<file path="config.mk">
export PLATFORM = asap7
export DESIGN_NAME = seg7_scan_driver
export DESIGN_NICKNAME = d
export VERILOG_FILES = /design/src/rtl/seg7_scan_driver.sv
export SDC_FILE = /design/constraint.sdc
export NUM_CORES = 1
export LEC_CHECK = 0
export ABC_AREA = 1
export BUFFER_PORTS_ARGS = -buffer_cell BUFx4_ASAP7_75t_R
export CAP_MARGIN = 20
export CORE_ASPECT_RATIO = 1.25
export CORE_MARGIN = 2
export CORE_UTILIZATION = 37
export CORNER = BC
export DETAILED_ROUTE_END_ITERATION = 12
export SYNTH_ARGS = -nofsm -noshare
export SYNTH_HDL_FRONTEND = slang
export SYNTH_SLANG_ARGS = --single-unit
</file>
<file path="constraint.sdc">
# times in ps, capacitances in fF
create_clock -name clock -period 440 [get_ports clock]
set_clock_uncertainty 20 [all_clocks]
set_input_delay 66 -clock clock [delete_from_list [all_inputs] [get_ports clock]]
set_output_delay 66 -clock clock [all_outputs]
set_load 1 [all_outputs]
</file>
<file path="src/rtl/seg7_scan_driver.sv">
// seg7_scan_driver: time-multiplexed N-digit seven-segment scanner with PWM
// brightness, per-digit blanking and tear-free (frame-synchronous) updates.
// Optional feature: define SEG7_LAMP_TEST_EN to add the lamp_test input.

// Per-digit storage lane: pending regs take every load, active regs take
// pending at the frame boundary (or the live inputs on a boundary load).
module seg7_digit_lane (
  input  logic       clock,
  input  logic       reset_n,
  input  logic [3:0] nib_in,
  input  logic       dot_in,
  input  logic       blank_in,
  input  logic       load,
  input  logic       commit,
  output logic [3:0] nib_act,
  output logic       dot_act,
  output logic       blank_act
);
  logic [3:0] nib_pend;
  logic       dot_pend;
  logic       blank_pend;

  // Capture into pending on load; promote to active on frame commit
  always_ff @(posedge clock or negedge reset_n) begin
    if (!reset_n) begin
      nib_pend   <= '0;
      dot_pend   <= 1'b0;
      blank_pend <= 1'b0;
      nib_act    <= '0;
      dot_act    <= 1'b0;
      blank_act  <= 1'b0;
    end else begin
      if (load) begin
        nib_pend   <= nib_in;
        dot_pend   <= dot_in;
        blank_pend <= blank_in;
      end
      if (commit) begin
        nib_act   <= load ? nib_in   : nib_pend;
        dot_act   <= load ? dot_in   : dot_pend;
        blank_act <= load ? blank_in : blank_pend;
      end
    end
  end
endmodule

module seg7_scan_driver #(
  parameter int DIGITS     = 4,
  parameter int SUB_DIV    = 1563,
  parameter int BRIGHT_W   = 4,
  parameter bit ACTIVE_LOW = 1
) (
  input  logic                  clock,
  input  logic                  reset_n,
  input  logic [4*DIGITS-1:0]   digits_in,
  input  logic [DIGITS-1:0]     dots_in,
  input  logic [DIGITS-1:0]     blank_in,
  input  logic                  load,
  input  logic [BRIGHT_W-1:0]   brightness,
`ifdef SEG7_LAMP_TEST_EN
  input  logic                  lamp_test,
`endif
  output logic [DIGITS-1:0]     anode,
  output logic [6:0]            segment,
  output logic                  dot,
  output logic                  frame_done
);
  localparam int SUB_W = (SUB_DIV > 1) ? $clog2(SUB_DIV) : 1;
  localparam int IDX_W = (DIGITS > 1) ? $clog2(DIGITS) : 1;

  logic [SUB_W-1:0]    sub_cnt;
  logic [BRIGHT_W-1:0] sub_idx;
  logic [IDX_W-1:0]    idx;
  logic                sub_wrap, idx_wrap, frame_wrap;

  logic [DIGITS-1:0][3:0] nib_act;
  logic [DIGITS-1:0]      dot_act;
  logic [DIGITS-1:0]      blank_act;

  logic                lit;
  logic [DIGITS-1:0]   anode_d;
  logic [6:0]          seg_d;
  logic                dot_d;

  function automatic logic [6:0] hexdecode(input logic [3:0] n);
    case (n)
      4'h0: hexdecode = 7'h3F;  4'h1: hexdecode = 7'h06;
      4'h2: hexdecode = 7'h5B;  4'h3: hexdecode = 7'h4F;
      4'h4: hexdecode = 7'h66;  4'h5: hexdecode = 7'h6D;
      4'h6: hexdecode = 7'h7D;  4'h7: hexdecode = 7'h07;
      4'h8: hexdecode = 7'h7F;  4'h9: hexdecode = 7'h6F;
      4'hA: hexdecode = 7'h77;  4'hB: hexdecode = 7'h7C;
      4'hC: hexdecode = 7'h39;  4'hD: hexdecode = 7'h5E;
      4'hE: hexdecode = 7'h79;  default: hexdecode = 7'h71;
    endcase
  endfunction

  assign sub_wrap   = (sub_cnt == SUB_W'(SUB_DIV - 1));
  assign idx_wrap   = sub_wrap && (sub_idx == {BRIGHT_W{1'b1}});
  assign frame_wrap = idx_wrap && (idx == IDX_W'(DIGITS - 1));

  // Scan counters: sub-slot divider -> PWM sub-slot index -> digit index
  always_ff @(posedge clock or negedge reset_n) begin
    if (!reset_n) begin
      sub_cnt <= '0;
      sub_idx <= '0;
      idx     <= '0;
    end else begin
      sub_cnt <= sub_wrap ? '0 : sub_cnt + 1'b1;
      if (sub_wrap) sub_idx <= sub_idx + 1'b1;
      if (idx_wrap) idx <= frame_wrap ? '0 : idx + 1'b1;
    end
  end

  genvar g;
  generate
    for (g = 0; g < DIGITS; g++) begin : g_lane
      seg7_digit_lane u_lane (
        .clock     (clock),
        .reset_n   (reset_n),
        .nib_in    (digits_in[4*g +: 4]),
        .dot_in    (dots_in[g]),
        .blank_in  (blank_in[g]),
        .load      (load),
        .commit    (frame_wrap),
        .nib_act   (nib_act[g]),
        .dot_act   (dot_act[g]),
        .blank_act (blank_act[g])
      );
    end
  endgenerate

  // Lit decision and active-high pin values for the digit being scanned;
  // sub-slot 0 is always dark so the anode switch never ghosts.
  always_comb begin
`ifdef SEG7_LAMP_TEST_EN
    if (lamp_test)
      lit = (sub_idx != '0);
    else
`endif
      lit = (sub_idx != '0) && (sub_idx <= brightness) && !blank_act[idx];
    anode_d = '0;
    seg_d   = '0;
    dot_d   = 1'b0;
    if (lit) begin
      anode_d = DIGITS'(1) << idx;
      seg_d   = hexdecode(nib_act[idx]);
      dot_d   = dot_act[idx];
`ifdef SEG7_LAMP_TEST_EN
      if (lamp_test) begin
        seg_d = 7'h7F;
        dot_d = 1'b1;
      end
`endif
    end
  end

  // Registered pins with polarity applied; reset drives them inactive at once
  always_ff @(posedge clock or negedge reset_n) begin
    if (!reset_n) begin
      anode      <= {DIGITS{ACTIVE_LOW}};
      segment    <= {7{ACTIVE_LOW}};
      dot        <= ACTIVE_LOW;
      frame_done <= 1'b0;
    end else begin
      anode      <= anode_d ^ {DIGITS{ACTIVE_LOW}};
      segment    <= seg_d ^ {7{ACTIVE_LOW}};
      dot        <= dot_d ^ ACTIVE_LOW;
      frame_done <= frame_wrap;
    end
  end
endmodule

</file>
<file path="asap7_excerpts/config.mk">
# From asap7/config.mk (excerpt)
# A value set with ?= is a default, which the design's own settings replace.
export DONT_USE_CELLS          = *x1p*_ASAP7* *xp*_ASAP7*
export DONT_USE_CELLS          += SDF* ICG*
export IO_PLACER_H             ?= M4
export IO_PLACER_V             ?= M5
export MIN_ROUTING_LAYER       ?= M2
export MIN_CLK_ROUTING_LAYER   ?= M4
export MAX_ROUTING_LAYER       ?= M7
</file>
<file path="asap7_excerpts/tech.lef">
# From asap7/lef/asap7_tech_1x_201209.lef (excerpt)
LAYER M1
  TYPE ROUTING ;
  DIRECTION VERTICAL ;
  PITCH 0.036 ;
  WIDTH 0.018 ;
END M1
LAYER M2
  TYPE ROUTING ;
  DIRECTION HORIZONTAL ;
  WIDTH 0.018 ;
  PITCH 0.045 0.036 ;
END M2
LAYER M3
  TYPE ROUTING ;
  DIRECTION VERTICAL ;
  PITCH 0.036 ;
  WIDTH 0.018 ;
END M3
LAYER M4
  TYPE ROUTING ;
  DIRECTION HORIZONTAL ;
  PITCH 0.048 ;
  WIDTH 0.024 ;
END M4
LAYER M5
  TYPE ROUTING ;
  DIRECTION VERTICAL ;
  PITCH 0.048 ;
  WIDTH 0.024 ;
END M5
LAYER M6
  TYPE ROUTING ;
  DIRECTION HORIZONTAL ;
  PITCH 0.064 ;
  WIDTH 0.032 ;
END M6
LAYER M7
  TYPE ROUTING ;
  DIRECTION VERTICAL ;
  PITCH 0.064 ;
  WIDTH 0.032 ;
  TYPE ROUTING ;
  DIRECTION VERTICAL ;
END M7
# From asap7/lef/asap7sc7p5t_28_R_1x_220121a.lef (excerpt)
SITE asap7sc7p5t
  CLASS CORE ;
  SIZE 0.054 BY 0.270 ;
END asap7sc7p5t
</file>
<file path="asap7_excerpts/setRC.tcl">
# From asap7/setRC.tcl (excerpt)
# kohm/um and fF/um, for estimates until the routed wires are extracted.
set_layer_rc -layer M2 -resistance 4.62311E-02 -capacitance 1.84542E-01
set_layer_rc -layer M3 -resistance 3.63251E-02 -capacitance 1.53955E-01
set_layer_rc -layer M4 -resistance 2.03083E-02 -capacitance 1.89434E-01
set_layer_rc -layer M5 -resistance 1.93005E-02 -capacitance 1.71593E-01
set_layer_rc -layer M6 -resistance 1.18619E-02 -capacitance 1.76146E-01
set_layer_rc -layer M7 -resistance 1.25311E-02 -capacitance 1.47030E-01
set_wire_rc -signal -resistance 3.23151E-02 -capacitance 1.73323E-01
set_wire_rc -clock -resistance 5.13971E-02 -capacitance 1.44549E-01
</file>
<file path="asap7_excerpts/cells.lib">
/* An excerpt, not the whole library; the values are those that the flow read. It holds, for a
   selection of cell families, the type with the most total area after synthesis of run 1. It also
   covers part of the worst setup path after layout of run 1. Delay tables are given for some arcs
   of that path, cut to the rows and columns near its slews and loads. The other tables are samples,
   cut to their first index points. Units and nominal conditions, the same in each file, are given
   once. Everything else is left out. */
/* asap7/lib/NLDM/asap7sc7p5t_INVBUF_RVT_FF_nldm_220122.lib.gz */
library (asap7sc7p5t_INVBUF_RVT_FF_nldm_211120) {
  delay_model : table_lookup;
  capacitive_load_unit (1,ff);
  leakage_power_unit : "1pW";
  time_unit : "1ps";
  voltage_unit : "1V";
  nom_temperature : 0;
  nom_voltage : 0.77;
  operating_conditions (PVT_0P77V_0C) {
    process : 1;
    temperature : 0;
    voltage : 0.77;
  }
  lu_table_template (delay_template_7x7_x1) {
    variable_1 : input_net_transition;
    variable_2 : total_output_net_capacitance;
  }
  cell (INVx1_ASAP7_75t_R) {
    area : 0.04374;
    pin (Y) {
      direction : output;
      function : "!A";
      timing () {
        related_pin : "A";
        timing_sense : negative_unate;
        timing_type : combinational;
        cell_rise (delay_template_7x7_x1) {
          index_1 ("20, 40");
          index_2 ("0.72, 1.44, 2.88");
          values ( \
            "8.68634, 11.5546, 16.0743", \
            "11.5826, 15.3862, 21.4407" \
          );
        }
      }
    }
    pin (A) {
      direction : input;
      capacitance : 0.683716;
    }
  }
  cell (INVx6_ASAP7_75t_R) {
    area : 0.11664;
    pin (Y) {
      direction : output;
      function : "!A";
      timing () {
        related_pin : "A";
        timing_sense : negative_unate;
        timing_type : combinational;
        cell_rise (delay_template_7x7_x1) {
          index_1 ("80, 160");
          index_2 ("23.04, 46.08");
          values ( \
            "33.1053, 48.1162", \
            "45.0413, 64.6771" \
          );
        }
      }
    }
    pin (A) {
      direction : input;
      capacitance : 3.86653;
    }
  }
}
/* asap7/lib/NLDM/asap7sc7p5t_OA_RVT_FF_nldm_211120.lib.gz */
library (asap7sc7p5t_OA_RVT_FF_nldm_211120) {
  lu_table_template (delay_template_7x7_x1) {
    variable_1 : input_net_transition;
    variable_2 : total_output_net_capacitance;
  }
  power_lut_template (power_template_7x7_x1) {
    variable_1 : input_transition_time;
    variable_2 : total_output_net_capacitance;
  }
  cell (OAI21x1_ASAP7_75t_R) {
    area : 0.11664;
    leakage_power () {
      value : 91.5746;
    }
    pin (Y) {
      direction : output;
      function : "(!A1 * !A2) + (!B)";
      timing () {
        related_pin : "A2";
        timing_sense : negative_unate;
        timing_type : combinational;
        cell_fall (delay_template_7x7_x1) {
          index_1 ("40, 80");
          index_2 ("1.44, 2.88");
          values ( \
            "12.3779, 16.1787", \
            "15.118, 19.957" \
          );
        }
      }
      internal_power () {
        related_pin : "B";
        when : "(!A1 * A2)";
        rise_power (power_template_7x7_x1) {
          index_1 ("5, 10, 20");
          index_2 ("0.72, 1.44");
          values ( \
            "0.448331, 0.457", \
            "0.437945, 0.443176", \
            "0.438069, 0.442039" \
          );
        }
      }
    }
    pin (A1) {
      direction : input;
      capacitance : 1.23921;
    }
    pin (A2) {
      direction : input;
      capacitance : 1.07892;
    }
    pin (B) {
      direction : input;
      capacitance : 1.37889;
    }
  }
}
/* asap7/lib/NLDM/asap7sc7p5t_SIMPLE_RVT_FF_nldm_211120.lib.gz */
library (asap7sc7p5t_SIMPLE_RVT_FF_nldm_250407) {
  lu_table_template (delay_template_7x7) {
    variable_1 : input_net_transition;
    variable_2 : total_output_net_capacitance;
  }
  cell (NAND2x2_ASAP7_75t_R) {
    area : 0.1458;
    cell_leakage_power : 146.047;
    leakage_power () {
      value : 146.047;
    }
    pin (Y) {
      direction : output;
      function : "(!A) + (!B)";
      timing () {
        related_pin : "B";
        timing_sense : negative_unate;
        timing_type : combinational;
        cell_rise (delay_template_7x7) {
          index_1 ("20, 40, 80");
          index_2 ("1.44, 2.88");
          values ( \
            "10.1703, 12.9648", \
            "13.4707, 17.103", \
            "18.4065, 23.1983" \
          );
        }
      }
    }
    pin (A) {
      direction : input;
      capacitance : 2.09909;
    }
    pin (B) {
      direction : input;
      capacitance : 2.22176;
    }
  }
  cell (NOR2x1_ASAP7_75t_R) {
    area : 0.08748;
    cell_leakage_power : 45.8729;
    leakage_power () {
      value : 45.8729;
    }
    pin (Y) {
      direction : output;
      function : "(!A * !B)";
    }
    pin (A) {
      direction : input;
      capacitance : 1.08944;
    }
    pin (B) {
      direction : input;
      capacitance : 1.10419;
    }
  }
  cell (NOR3x2_ASAP7_75t_R) {
    area : 0.2916;
    pin (Y) {
      direction : output;
      function : "(!A * !B * !C)";
      timing () {
        related_pin : "A";
        timing_sense : negative_unate;
        timing_type : combinational;
        cell_fall (delay_template_7x7) {
          index_1 ("20, 40");
          index_2 ("11.52, 23.04, 46.08");
          values ( \
            "23.8987, 37.5592, 64.5868", \
            "29.9639, 43.8891, 71.0152" \
          );
        }
      }
    }
    pin (A) {
      direction : input;
      capacitance : 2.90047;
    }
    pin (B) {
      direction : input;
      capacitance : 2.83544;
    }
    pin (C) {
      direction : input;
      capacitance : 2.63188;
    }
  }
}
/* asap7/lib/NLDM/asap7sc7p5t_SEQ_RVT_FF_nldm_220123.lib */
library (asap7sc7p5t_SEQ_RVT_FF_nldm_220123) {
  lu_table_template (delay_template_7x7) {
    variable_1 : input_net_transition;
    variable_2 : total_output_net_capacitance;
  }
  power_lut_template (passive_power_template_7x1) {
    variable_1 : input_transition_time;
  }
  cell (DFFASRHQNx1_ASAP7_75t_R) {
    area : 0.37908;
    leakage_power () {
      value : 190.671;
    }
    pin (QN) {
      direction : output;
      function : "IQN";
      timing () {
        related_pin : "CLK";
        timing_sense : non_unate;
        timing_type : rising_edge;
        cell_fall (delay_template_7x7) {
          index_1 ("10, 20, 40");
          index_2 ("1.44, 2.88");
          values ( \
            "41.9779, 48.2945", \
            "44.7739, 51.0991", \
            "48.9207, 55.2367" \
          );
        }
      }
    }
    pin (CLK) {
      direction : input;
      capacitance : 0.503152;
      internal_power () {
        when : "(!D * !RESETN * !SETN * !QN)";
        rise_power (passive_power_template_7x1) {
          index_1 ("5, 10");
          values ( \
            "0.3345, 0.32966" \
          );
        }
      }
    }
    pin (D) {
      direction : input;
      capacitance : 0.623429;
    }
    pin (RESETN) {
      direction : input;
      capacitance : 0.802909;
    }
    pin (SETN) {
      direction : input;
      capacitance : 1.16446;
    }
    ff (IQN,IQNN) {
      clear : "!SETN";
      clocked_on : "CLK";
      next_state : "!D";
      preset : "!RESETN";
    }
  }
}
</file>
======== The excerpt's cells in the synthesized netlist of run 1 ========
cells by type
  cell              count  area (um^2)
  DFFASRHQNx1       78     29.568
  OAI21x1           47     5.482
  NOR2x1            59     5.161
  NAND2x2           33     4.811
  INVx1             55     2.406
  NOR3x2            1      0.292
  INVx6             1      0.117
  other types (26)  164    19.231
  total             438    67.068

======== Slew, load and delay along the final worst setup path of run 1 ========
Extracted parasitics: loads include the wires, and delays are computed at the effective capacitance, not at the whole load.
start of the path
  path kind ............................... reg-to-reg
  launch clock arrival .................... 47.0 ps
arc by arc
  cell         pins       edges         wire delay to the input (ps)  input transition (ps)  load capacitance (fF)  arc delay (ps)
  DFFASRHQNx1  CLK to QN  rise to fall  0.0                           17.5                   2.84                   50.1
  INVx1        A to Y     fall to rise  0.3                           27.0                   2.36                   16.1
  NOR2x1       B to Y     rise to fall  0.2                           20.7                   3.98                   18.3
  NAND3x2      B to Y     fall to rise  0.3                           28.7                   4.30                   20.8
  NOR3x2       A to Y     rise to fall  0.5                           23.9                   44.93                  53.0
  INVx6        A to Y     fall to rise  18.5                          147.8                  28.87                  45.7
  OAI21x1      A2 to Y    rise to fall  7.2                           69.5                   2.44                   17.5
  NAND2x2      B to Y     fall to rise  0.3                           28.6                   0.76                   10.1
end of the path
  data arrival time ....................... 306.0 ps
  required time ........................... 453.3 ps
  slack ................................... 147.4 ps

==> summary by stage, run 1 <==
Layout
The growth of design area from synthesis to finish is 15.2%. Once layout is complete, the utilization of the core stands at 0.434. The cell area after layout is a little under 80 um2. The non-filler instance count after layout is about 670. In the final layout, the share of cells above drive strength 1 is 0.243.

In the final design database the tool counted roughly 580 nets. The library cells used most frequently in the layout, excluding fill and tap cells, are DFFASRHQNx1_ASAP7_75t_R, TIEHIx1_ASAP7_75t_R, NOR2x1_ASAP7_75t_R. The number of antenna diodes in the final layout is 0.

Synth
The share of synthesized cell area in and, or, nand and nor gates is 0.301. The most used flip-flop cell after synthesis is DFFASRHQNx1_ASAP7_75t_R. The synthesized area per cell is 0.153 um2. The fraction of synthesized cell area in xor and xnor cells is 0.0215.

The synthesized netlist contains 33 unique library cells. The area share of the largest cell type after synthesis is 0.441. After synthesis, the share of flip-flops with an asynchronous set or reset is 1.00. The synthesized design contains 78 register bits. The compound-gate portion of the synthesized area was 0.151. For this run, the register share of the synthesized area comes to 0.441. By area, the combinational part of the netlist is dominated by simple AND/OR/NAND/NOR gates. Synthesis handed over a netlist of roughly 440 instances. By area the synthesized netlist is led by DFFASRHQNx1_ASAP7_75t_R, OAI21x1_ASAP7_75t_R, NOR2x1_ASAP7_75t_R.

The biggest area consumer among synthesized cells is DFFASRHQNx1_ASAP7_75t_R. The netlist area before placement is about 67 um2. For this run, the number of Yosys warnings is 1. The adder-cell share of the synthesized area is 0.

CTS
The worst-skew pair later-pin latency is 47 ps. In this run the clock root is driven by a BUFx4_ASAP7_75t_R. The number of clock buffers inserted by TritonCTS is 9. The clock net in this run drives a total of between 70 and 80 sinks. TritonCTS built the clock tree. The number of hold buffers added after cts is 0. The longest clock path from root to sink contains 2 buffers. Buffers added to address setup during post-CTS repair amount to 0.

The deepest level of the CTS H-tree is 3. The number of gates resized after cts is 0. The clock transition at the registers of the reported paths is 17 ps.

STA
Measured against its own limit, the worst slew margin works out to 0.366. The post-route worst setup slack is approximately 150 ps. In the final timing run, aggregate negative setup slack is 0 ps. Static timing analysis puts the maximum clock frequency at about 3400 MHz. Of the available clock period, the critical path in the final layout requires 0.665.

At the pin with the least slew margin, the transition time is a little over 200 ps. The number of hold violations in the final report is 0. The final worst hold slack is between 15 and 20 ps. The clock period minus final worst setup slack is 293 ps.

The final count of pins violating max slew is 0. Setup repair after global routing left no endpoint under its margin. The setup-violating endpoint count in the final report is 0.

Global route
The total overflow reported by the global router is 0. Entering global routing, the biggest net connects 79 pins. The via count of the first global-routing pass was ~3.6k. For this run, the total global-route usage over all layers was measured as 0.0446. The global-route wire length before repair is approximately 1800 um.

Detailed routing
The initial detailed-routing violation count is a little over 90. The routed length on M3 is 507 um. After detailed routing, the total wire length is 1050 um. The first-pass iteration count of the detailed router is 3. In this run the remaining antenna-violating nets after routing total 0. Detailed routing placed a total of roughly 74 um of wire on M4.

For this run, design rule violations remaining after detail routing come to 0. Dividing the detail-routed wire length by the instance count gives ~1.6 um. After detailed routing, the wire length on M2 is roughly 430 um.

The via count is 3,722. The via-per-instance ratio is 5.60.

Place
At the end of routability-driven placement, the weighted congestion stood at 0.526. The placed instances occupy a cell area of 75.6 um2. In this run the tool buffered the top-level ports with 43 buffer cells. The HPWL after detailed placement is around 800 um. OpenSTA, run right after detailed placement, puts the worst setup slack at around 160 ps. Including well taps, the total number of placed cells is 650.

Floorplan
The vertical die dimension is about 19 um. The number of core rows is between 50 and 60. The width of the chip is 16.0 um. In this run the standard cell core region covers 178 um2. The starting density of the core is 0.377.

The I/O pin total is 44. The floorplan die area is just over 300 um2.

Status
The run finished with clean final reports.

Setup path
In this run the worst path has a maximum fanout of 28. The critical path endpoint category is a flop. The worst path arrival time is approximately 310 ps.

For the worst setup path, the data required time is between 400 and 500 ps. The worst setup path is of the reg -> reg kind. The type of element launching the critical path is a flop.

Pwr
Cell internal power was estimated by the tool at roughly 0.31 mW. The switching power is 0.119 mW. The part of the power in the clock network is 0.403. In this run the static leakage power is ~42 nW. The power consumption is between 0.4 and 0.5 mW.

The power share of the combinational group is 0.092. The share of total power dissipated in sequential elements is 0.505. The power per standard cell area is around 5600 mW/mm2. The maximum resistive drop on vdd is around 1.4 mV.

Of the total power, the share spent switching nets is 0.276.

Hold path
In this run the worst hold path is classified as in -> async.

Flow run
The tool flagged a number of max-cap violations equal to 0.
==> synth_stat cells (all sizes together) (5+ instances only) <==
cell type,number
INV,67
AND2,7
NAND2,54
AOI21,8
AO21,29
OAI21,47
BUF,19
NAND3,30
DFFASRHQN,78
NOR2,68
XOR2,9
AND3,5
==> final timing paths <==
| kind | from | end | slack (ps) | cells past startpoint |
|---|---|---|---|---|
| setup / recovery | sub_cnt[8] | g_lane[0].u_lane.dot_act | 147 | 7 |
| hold / removal | reset_n | sub_cnt[10] | 15 | 1 |
| max in group asynchronous | reset_n | anode[2] | 315 | 1 |
| setup reg to reg | sub_cnt[8] | g_lane[0].u_lane.dot_act | 147 | 7 |
| min in group clock | digits_in[11] | g_lane[2].u_lane.nib_pend[3] | 18 | 2 |
| hold reg to reg | g_lane[2].u_lane.dot_act | g_lane[2].u_lane.dot_act | 24 | 3 |
==> per-layer routing <==
layer	global-route usage	share of wire	vias to the layer above
M1	-	-	1518
M2	0.103	0.41	2060
M3	0.0821	0.48	115
M4	0.0191	0.071	29
M5	0.0155	0.031	0
M6	0	0	0
M7	0	0	-
==> area by class of cell <==
type	instances	area, um2
inverter	67	3.24
tie	78	3.41
tap	110	3.21
multi-input combinational	273	31.7
clock inverter	3	0.219
sequential	78	29.6
clock buffer	12	1.44
timing repair buffer	44	4.48
fill	892	101
==> flip-flops by register name (all words and copies together) (netlist names) <==
name and count:
anode 4, dot 1, frame_done 1, g_lane.u_lane.blank_act 4
g_lane.u_lane.blank_pend 4, g_lane.u_lane.dot_act 4, g_lane.u_lane.dot_pend 4, g_lane.u_lane.nib_act 16
g_lane.u_lane.nib_pend 16, idx 2, segment 7, sub_cnt 11
sub_idx 4
==> worst max-delay path, cell delays in order, from the launching register on <==
cell and delay, ps:
DFFASRHQNx1_ASAP7_75t_R 50, INVx1_ASAP7_75t_R 16, NOR2x1_ASAP7_75t_R 18, NAND3x2_ASAP7_75t_R 21, NOR3x2_ASAP7_75t_R 53, INVx6_ASAP7_75t_R 46, OAI21x1_ASAP7_75t_R 17, NAND2x2_ASAP7_75t_R 10
==> power by group through the flow <==
stage / clock, mW / combinational (mW) / sequential [mW]
floorplan: 0 / 0.0236 / 0.224
global placement: 0 / 0.0397 / 0.224
detailed placement: 0 / 0.0400 / 0.224
CTS: 0.179 / 0.0400 / 0.218
global route: 0.187 / 0.0422 / 0.218
finish: 0.174 / 0.0400 / 0.218
==> logic make-up after synthesis <==
kind of cell    Yosys count
compound gates           93
flops                    78
simple gates            171
xor+xnor                  9
other cells               1
buf+inv                  86
(Power assumes the default switching activity.)
==> run 2, diff against run 1 <==
- clock period: 440 -> 310 ps (I/O delays scaled with it)
==> run 2 against run 1 <==
  * Routed wire length grew 0.29%
  * Clock power rose by 57%
  * Flip-flop and latch count stayed put
  * Setup slack worse by 97 ps
==> summary by stage, run 2 (synthesis results as in run 1) <==
Status
The flow ran to the end, and the final reports show no timing, DRC or antenna violations.

Setup path
The number of buffers and inverters on the critical path is 1. The startpoint-to-endpoint class of the critical path is reg -> reg. The cell family contributing the most delay on the critical path is flip-flops. In this run the worst path has a maximum fanout of 25. Walking the worst path, the cells encountered are NOR2x2, INVx2, OAI21x1, NAND2x2.

The worst setup path is captured at a flop. The type of element launching the critical path is a flop. The cell at the slowest stage of the critical path is DFFASRHQNx1_ASAP7_75t_R. For the worst setup path, the data arrival time is ~270 ps. The maximum single-stage delay on the critical path is 77 ps. The required time reported for the critical path endpoint is roughly 320 ps.

CTS
At the later pin of the worst-skew pair, clock insertion delay measures ~47 ps. After clock tree synthesis, the clock-pin slew on the worst setup and hold paths is 18 ps. TritonCTS built the clock tree. TritonCTS created 9 clock buffers. The deepest level of the CTS H-tree is 3. Post-CTS repair changed the size of 0 cells. The cell sitting at the root of the clock tree is a BUFx4_ASAP7_75t_R. The tree built by TritonCTS fans out to 78 sinks. No sink is reached through more buffers than the 2 on the longest clock path.

Global route
Entering global routing, the biggest net connects 79 pins. In the global route stage, overall resource usage came out at 0.0435. Summed over all layers, the global routing overflow is 0. The via count of the first global-routing pass is between 3k and 4k. The first global-routing pass estimated about 1800 um of wire.

Pwr
The maximum resistive drop on vdd is around 2.1 mV. Total power for the finished layout comes to roughly 0.65 mW. Of the total power, the clock network draws 0.423. For this design the static power due to leakage is roughly 44 nW. Of the total power, combinational logic draws 0.098. Internal power comes to approximately 0.48 mW. For this design the total switching power over the nets is 0.170 mW. Dividing total power by cell area gives a power density of between 8000 and 9000 mW/mm2. The net switching fraction of the power is 0.263. The fraction of power consumed by sequential logic is 0.479.

Hold path
The worst hold path belongs to the class in -> async.

Layout
From synthesis to final layout, the design area changed by 18.8%. The number of fillers in the final layout is approximately 870. The fraction of the core area covered by cells at the end of the flow is 0.448. Summing all non-filler instances in the final layout gives an area of around 80 um2. The non-filler instance count after layout is just under 700.

In the final layout, the share of cells above drive strength 1 is 0.281. The number of antenna diodes in the final layout is 0. The largest registers in the layout are g_lane.u_lane.nib_act x16, g_lane.u_lane.nib_pend x16, sub_cnt x11. The final layout net count is between 600 and 700.

In the layout the commonest cells are DFFASRHQNx1_ASAP7_75t_R, TIEHIx1_ASAP7_75t_R, NOR2x1_ASAP7_75t_R.

Floorplan
The number of core rows is 55. For this configuration, the core starts out at a cell density of 0.377. The I/O pin total is 44. From left edge to right edge, the die measures between 15 and 20 um.

The core area is 178 um2. The die covers roughly 310 um2. The vertical die dimension is 19.1 um.

Place
The worst slack after detailed placement is approximately 55 ps. At the end of routability-driven placement, the weighted congestion stood at slightly above 0.5. The count of placed standard cells including taps is roughly 650.

Input and output buffers added on the ports amount to 43. The placed instances occupy a cell area of roughly 76 um2. Summed over all nets, the half-perimeter wirelength after detailed placement is 808 um.

Detailed routing
The M2 routed wirelength after detailed routing is 454 um. Using the TritonRoute via totals, the vias-per-cell ratio works out to approximately 5.6. In the routed design, unresolved DRC markers number 0. The initial detailed-routing violation count is 71.

Summed over all nets, wire length on M3 after detailed routing comes to 511 um. The via count is about 3.9k. The final layout contains routed wiring with a total length of roughly 1100 um. After detailed routing, the average wire length per cell comes to approximately 1.5 um. The number of nets with antenna violations after detailed routing is 0. The wire length on M4 is between 50 and 60 um. The first-pass iteration count of the detailed router is 2.

STA
Setup violations remaining at the end of the flow were counted as 0. For the pin with the worst max-slew slack, the measured transition is 203 ps. Across all hold checks on the routed design, the worst slack comes to between 2 and 3 ps. The final count of pins violating max slew is 0.

The total negative slack is 0 ps. Setup repair after global routing left no endpoint under its margin. The maximum achievable frequency is 3850 MHz. The ratio of final minimum period to clock period is 0.838. The number of hold violations in the final report is 0. The clock period minus final worst setup slack is 260 ps. Headroom to the max-slew limit came out at 0.366. Across all setup checks in the final design, the least slack found is between 50 and 60 ps.

Flow run
The tool flagged a number of max-cap violations equal to 0.
## run 2: changes by cell type in the layout (fill, tap and decap cells not counted), sizes merged
cell / change
INV: -2
BUF: +31
## run 2: power by group through the flow
stage                     clock (mW)  combinational (mW)  sequential [mW]
after floorplan                    0              0.0334            0.317
after global routing           0.289              0.0672            0.310
final                          0.274              0.0635            0.310
after detailed placement           0              0.0566            0.318
after global placement             0              0.0562            0.318
after CTS                      0.279              0.0632            0.310
## run 2: worst reg2reg max path, delay by kind of cell, from the launching register on
kind,cells,stage delay (ps)
flip-flops,1,77
buffers and inverters,1,62
AND/OR/NAND/NOR,2,54
AO/OA/AOI/OAI,1,35
## run 2: final timing paths
path | to | cells after the start | start | slack, ps
worst max-delay path | g_lane[0].u_lane.nib_act[1] | 4 | idx[0] | 50
worst min-delay path | sub_cnt[8] | 2 | reset_n | 3
worst max register to register | g_lane[0].u_lane.nib_act[1] | 4 | idx[0] | 50
worst min register to register | g_lane[2].u_lane.dot_act | 3 | g_lane[2].u_lane.dot_act | 25
max in group asynchronous | dot | 2 | reset_n | 196
min in group clock | g_lane[0].u_lane.nib_pend[0] | 3 | digits_in[0] | 10
## run 2: repair_timing
action / CTS / global route
endpoints found under the hold margin: 24 / 6
setup buffers: 0 / 0
hold buffers: 24 / 1
## run 2: layout make-up
type / count / area [um2] / area share
Sequential cell: 78 / 29.6 / 0.371
Tap cell: 110 / 3.21 / 0.0402
Multi-Input combinational cell: 273 / 31.7 / 0.398
Timing Repair Buffer: 72 / 6.62 / 0.0831
Inverter: 67 / 3.24 / 0.0406
Tie cell: 78 / 3.41 / 0.0428
Clock buffer: 15 / 1.82 / 0.0229
Clock inverter: 1 / 0.102 / 0.00128
## run 2: per-layer routing
metal | track usage | vias to the layer above | share of wire
M7 | 0 | - | 0
M4 | 0.0126 | 31 | 0.051
M6 | 0 | 0 | 0
M5 | 0.0147 | 0 | 0.030
M3 | 0.0838 | 111 | 0.49
M1 | - | 1574 | -
M2 | 0.101 | 2150 | 0.43
==> run 3, diff against run 2 <==
- clock period: 310 -> 240 ps (I/O delays scaled with it)
==> run 3 against run 2 <==
  * First-iteration DRC count increased by 45%
  * Global-route usage increased by 0.27 points
  * Via count increased by 6.0%
  * Setup slack got worse by 37 ps
  * Cell count increased by 5.0%
  * Highest routed layer unchanged
  * Largest cell class unchanged
  * Non-clock buffer count increased by 36
  * Routed wire length increased by 4.7%
  * Utilization increased by 1.6 points
  * Combinational power increased by 46%
==> summary by stage, run 3 (synthesis results as in run 1) <==
Floorplan
The floorplan step set the die width to approximately 16 um. The floorplan step set the die height to 19.1 um. The floorplan die area is 306 um2. The I/O pin total is 44.

For this configuration, the core starts out at a cell density of 0.377. In this run the standard cell core region covers approximately 180 um2. In this run the core area contains 55 standard-cell rows.

Setup path
The critical path in this run is classified as reg -> reg. The slowest stage of the critical path belongs to the cell DFFASRHQNx1_ASAP7_75t_R. The worst setup path is captured at a flop.

The type of element launching the critical path is a flop. The largest driver fanout on the critical path is 10. The worst path arrival time is roughly 240 ps. The maximum single-stage delay on the critical path is 54 ps. Walking the worst path, the cells encountered are BUFx3, NOR2x1, INVx1, AOI21x1, NOR2x2, NAND2x2, NAND2x2, OAI21x1, OAI21x1. At the worst endpoint, the required time is 253 ps.

Pwr
IR analysis of the VDD net gives a maximum drop of ~3.2 mV. The leakage component of the power is 46.8 nW. The power per standard cell area is ~10,000 mW/mm2. The power consumption is 0.827 mW.

Place
At the placement stage, the worst setup path has a slack of between 15 and 20 ps. The HPWL after detailed placement is a little under 900 um. At the end of routability-driven placement, the weighted congestion stood at approximately 0.55. During placement, the flow inserted port buffers numbering 43.

Detailed routing
The via count is between 4k and 5k. The wire length per cell is roughly 1.5 um. The first-pass iteration count of the detailed router is 4. Dividing the detail-routed via count by the number of cells gives approximately 5.6. In the routed design, unresolved DRC markers number 0. In this run the remaining antenna-violating nets after routing total 0. In the detailed route, the total length drawn on M3 is between 500 and 600 um. The wire length on M4 is 66 um. The wire length after detailed routing is roughly 1100 um.

The detailed router finished its first iteration with between 100 and 150 violations. For this block, wires on M2 add up to 445 um.

STA
The final count of pins violating max slew is 0. The number of hold violations in the final report is 0. The relative slew slack is 0.616. After routing, the total negative slack on setup checks comes to 0 ps. The clock period minus final worst setup slack is between 200 and 250 ps.

At the pin with the least slew margin, the transition time is 123 ps. Setup slack closes at around 14 ps. Based on the critical path, the design can be clocked at up to around 4400 MHz. Setup repair after global routing left no endpoint under its margin. The setup-violating endpoint count in the final report is 0.

The ratio of final minimum period to clock period is 0.943.

CTS
The cell sitting at the root of the clock tree is a BUFx4_ASAP7_75t_R. The clock tree from TritonCTS is done. The clock sink count is 78. After clock tree synthesis, the clock-pin slew on the worst setup and hold paths is around 18 ps. The worst-skew pair later-pin latency is 48 ps. The number of clock buffers inserted by TritonCTS is 9. The clock passes through at most 2 buffers. The H-tree generated during clock tree synthesis spans 3 levels.

Status
The run finished with clean final reports.

Layout
The total inserted antenna cells is 0. The share of post-route cells with drive strength above 1 is 0.321. Fill cells in the final layout number approximately 910.

In the layout the commonest cells are DFFASRHQNx1_ASAP7_75t_R, TIEHIx1_ASAP7_75t_R, NOR2x1_ASAP7_75t_R. After the last flow step, the layout net total stands at ~650. The combined area of the multi-input logic cells is around 32 um2.

The sequential standard cell area is 29.6 um2. In the final layout, the registers with the most flip-flops are g_lane.u_lane.nib_act x16, g_lane.u_lane.nib_pend x16, sub_cnt x11. Compared with the post-synthesis result, the final layout area differs by 23.0%.

Global route
The via count of the first global-routing pass is 3,986. For this run the aggregate overflow at the end of global routing stands at 0. The first global-routing pass estimated approximately 1900 um of wire.

The global router's overall resource usage is 0.0461. The largest net degree at the start of global routing is 59.

Flow run
Across the run, the number of max-cap violations was 0.

Hold path
In this run the worst hold path is classified as in -> async.
[run 3: timing repair]
| item | CTS | global route |
|---|---|---|
| gates resized for setup | 0 | 0 |
| setup buffers | 0 | 0 |
| hold buffers | 50 | 1 |
| endpoints found under the hold margin | 71 | 1 |
[run 3: per-stage QoR]
| stage | utilization | area [um2] | hold slack, ps | instances |
|---|---|---|---|---|
| after global routing | 0.463 | 82.5 | 7.79 | 729 |
| after floorplan | - | 70.4 | -9.79 | 515 |
| after global placement | 0.433 | 77.0 | 23.9 | 663 |
| after CTS | 0.463 | 82.4 | 0.0924 | 728 |
| after detailed placement | 0.433 | 77.0 | 24.7 | 663 |
| final | 0.463 | 82.5 | 9.49 | 729 |
[run 3: layout make-up]
class                   instances  area share
clock buffers                  13      0.0191
clock inverters                 2     0.00212
inverters                      67      0.0393
multi-input cells             273       0.385
flip-flops and latches         78       0.359
well taps                     110      0.0389
tie cells                      78      0.0414
repair buffers                108       0.116
[run 3: worst paths after layout]
| kind | startpoint | slack (ps) | endpoint | cells after the start |
|---|---|---|---|---|
| max in group asynchronous | reset_n | 126 | g_lane[3].u_lane.nib_pend[2] | 4 |
| min in group clock | digits_in[4] | 11 | g_lane[1].u_lane.nib_pend[0] | 4 |
| worst min-delay path | reset_n | 9 | sub_cnt[2] | 3 |
| worst max-delay path | idx[0] | 14 | segment[0] | 9 |
| worst max register to register | idx[0] | 14 | segment[0] | 9 |
| worst min register to register | g_lane[2].u_lane.dot_act | 24 | g_lane[2].u_lane.dot_act | 3 |
[run 3: layer usage]
layer  track usage  up-vias  part of all wire
M7               0        -                 0
M6               0        0                 0
M5          0.0137        0             0.025
M4          0.0158       26             0.060
M3          0.0945      137              0.51
M2           0.100     2291              0.40
M1               -     1645                 -
[run 3: worst max-delay path: cells and delay by family (launching register included)]
kind / cells / cell delay, ps
AOI/OAI and AO/OA: 3 / 31
DFF: 1 / 54
buffers and inverters: 2 / 38
and+or+nand+nor: 4 / 65
[run 3: where the power goes]
| part | total (mW) | switching, mW | internal (mW) |
|---|---|---|---|
| registers | 0.400 | 0.00642 | 0.393 |
| logic | 0.0925 | 0.0500 | 0.0425 |
| clock network | 0.335 | 0.169 | 0.165 |
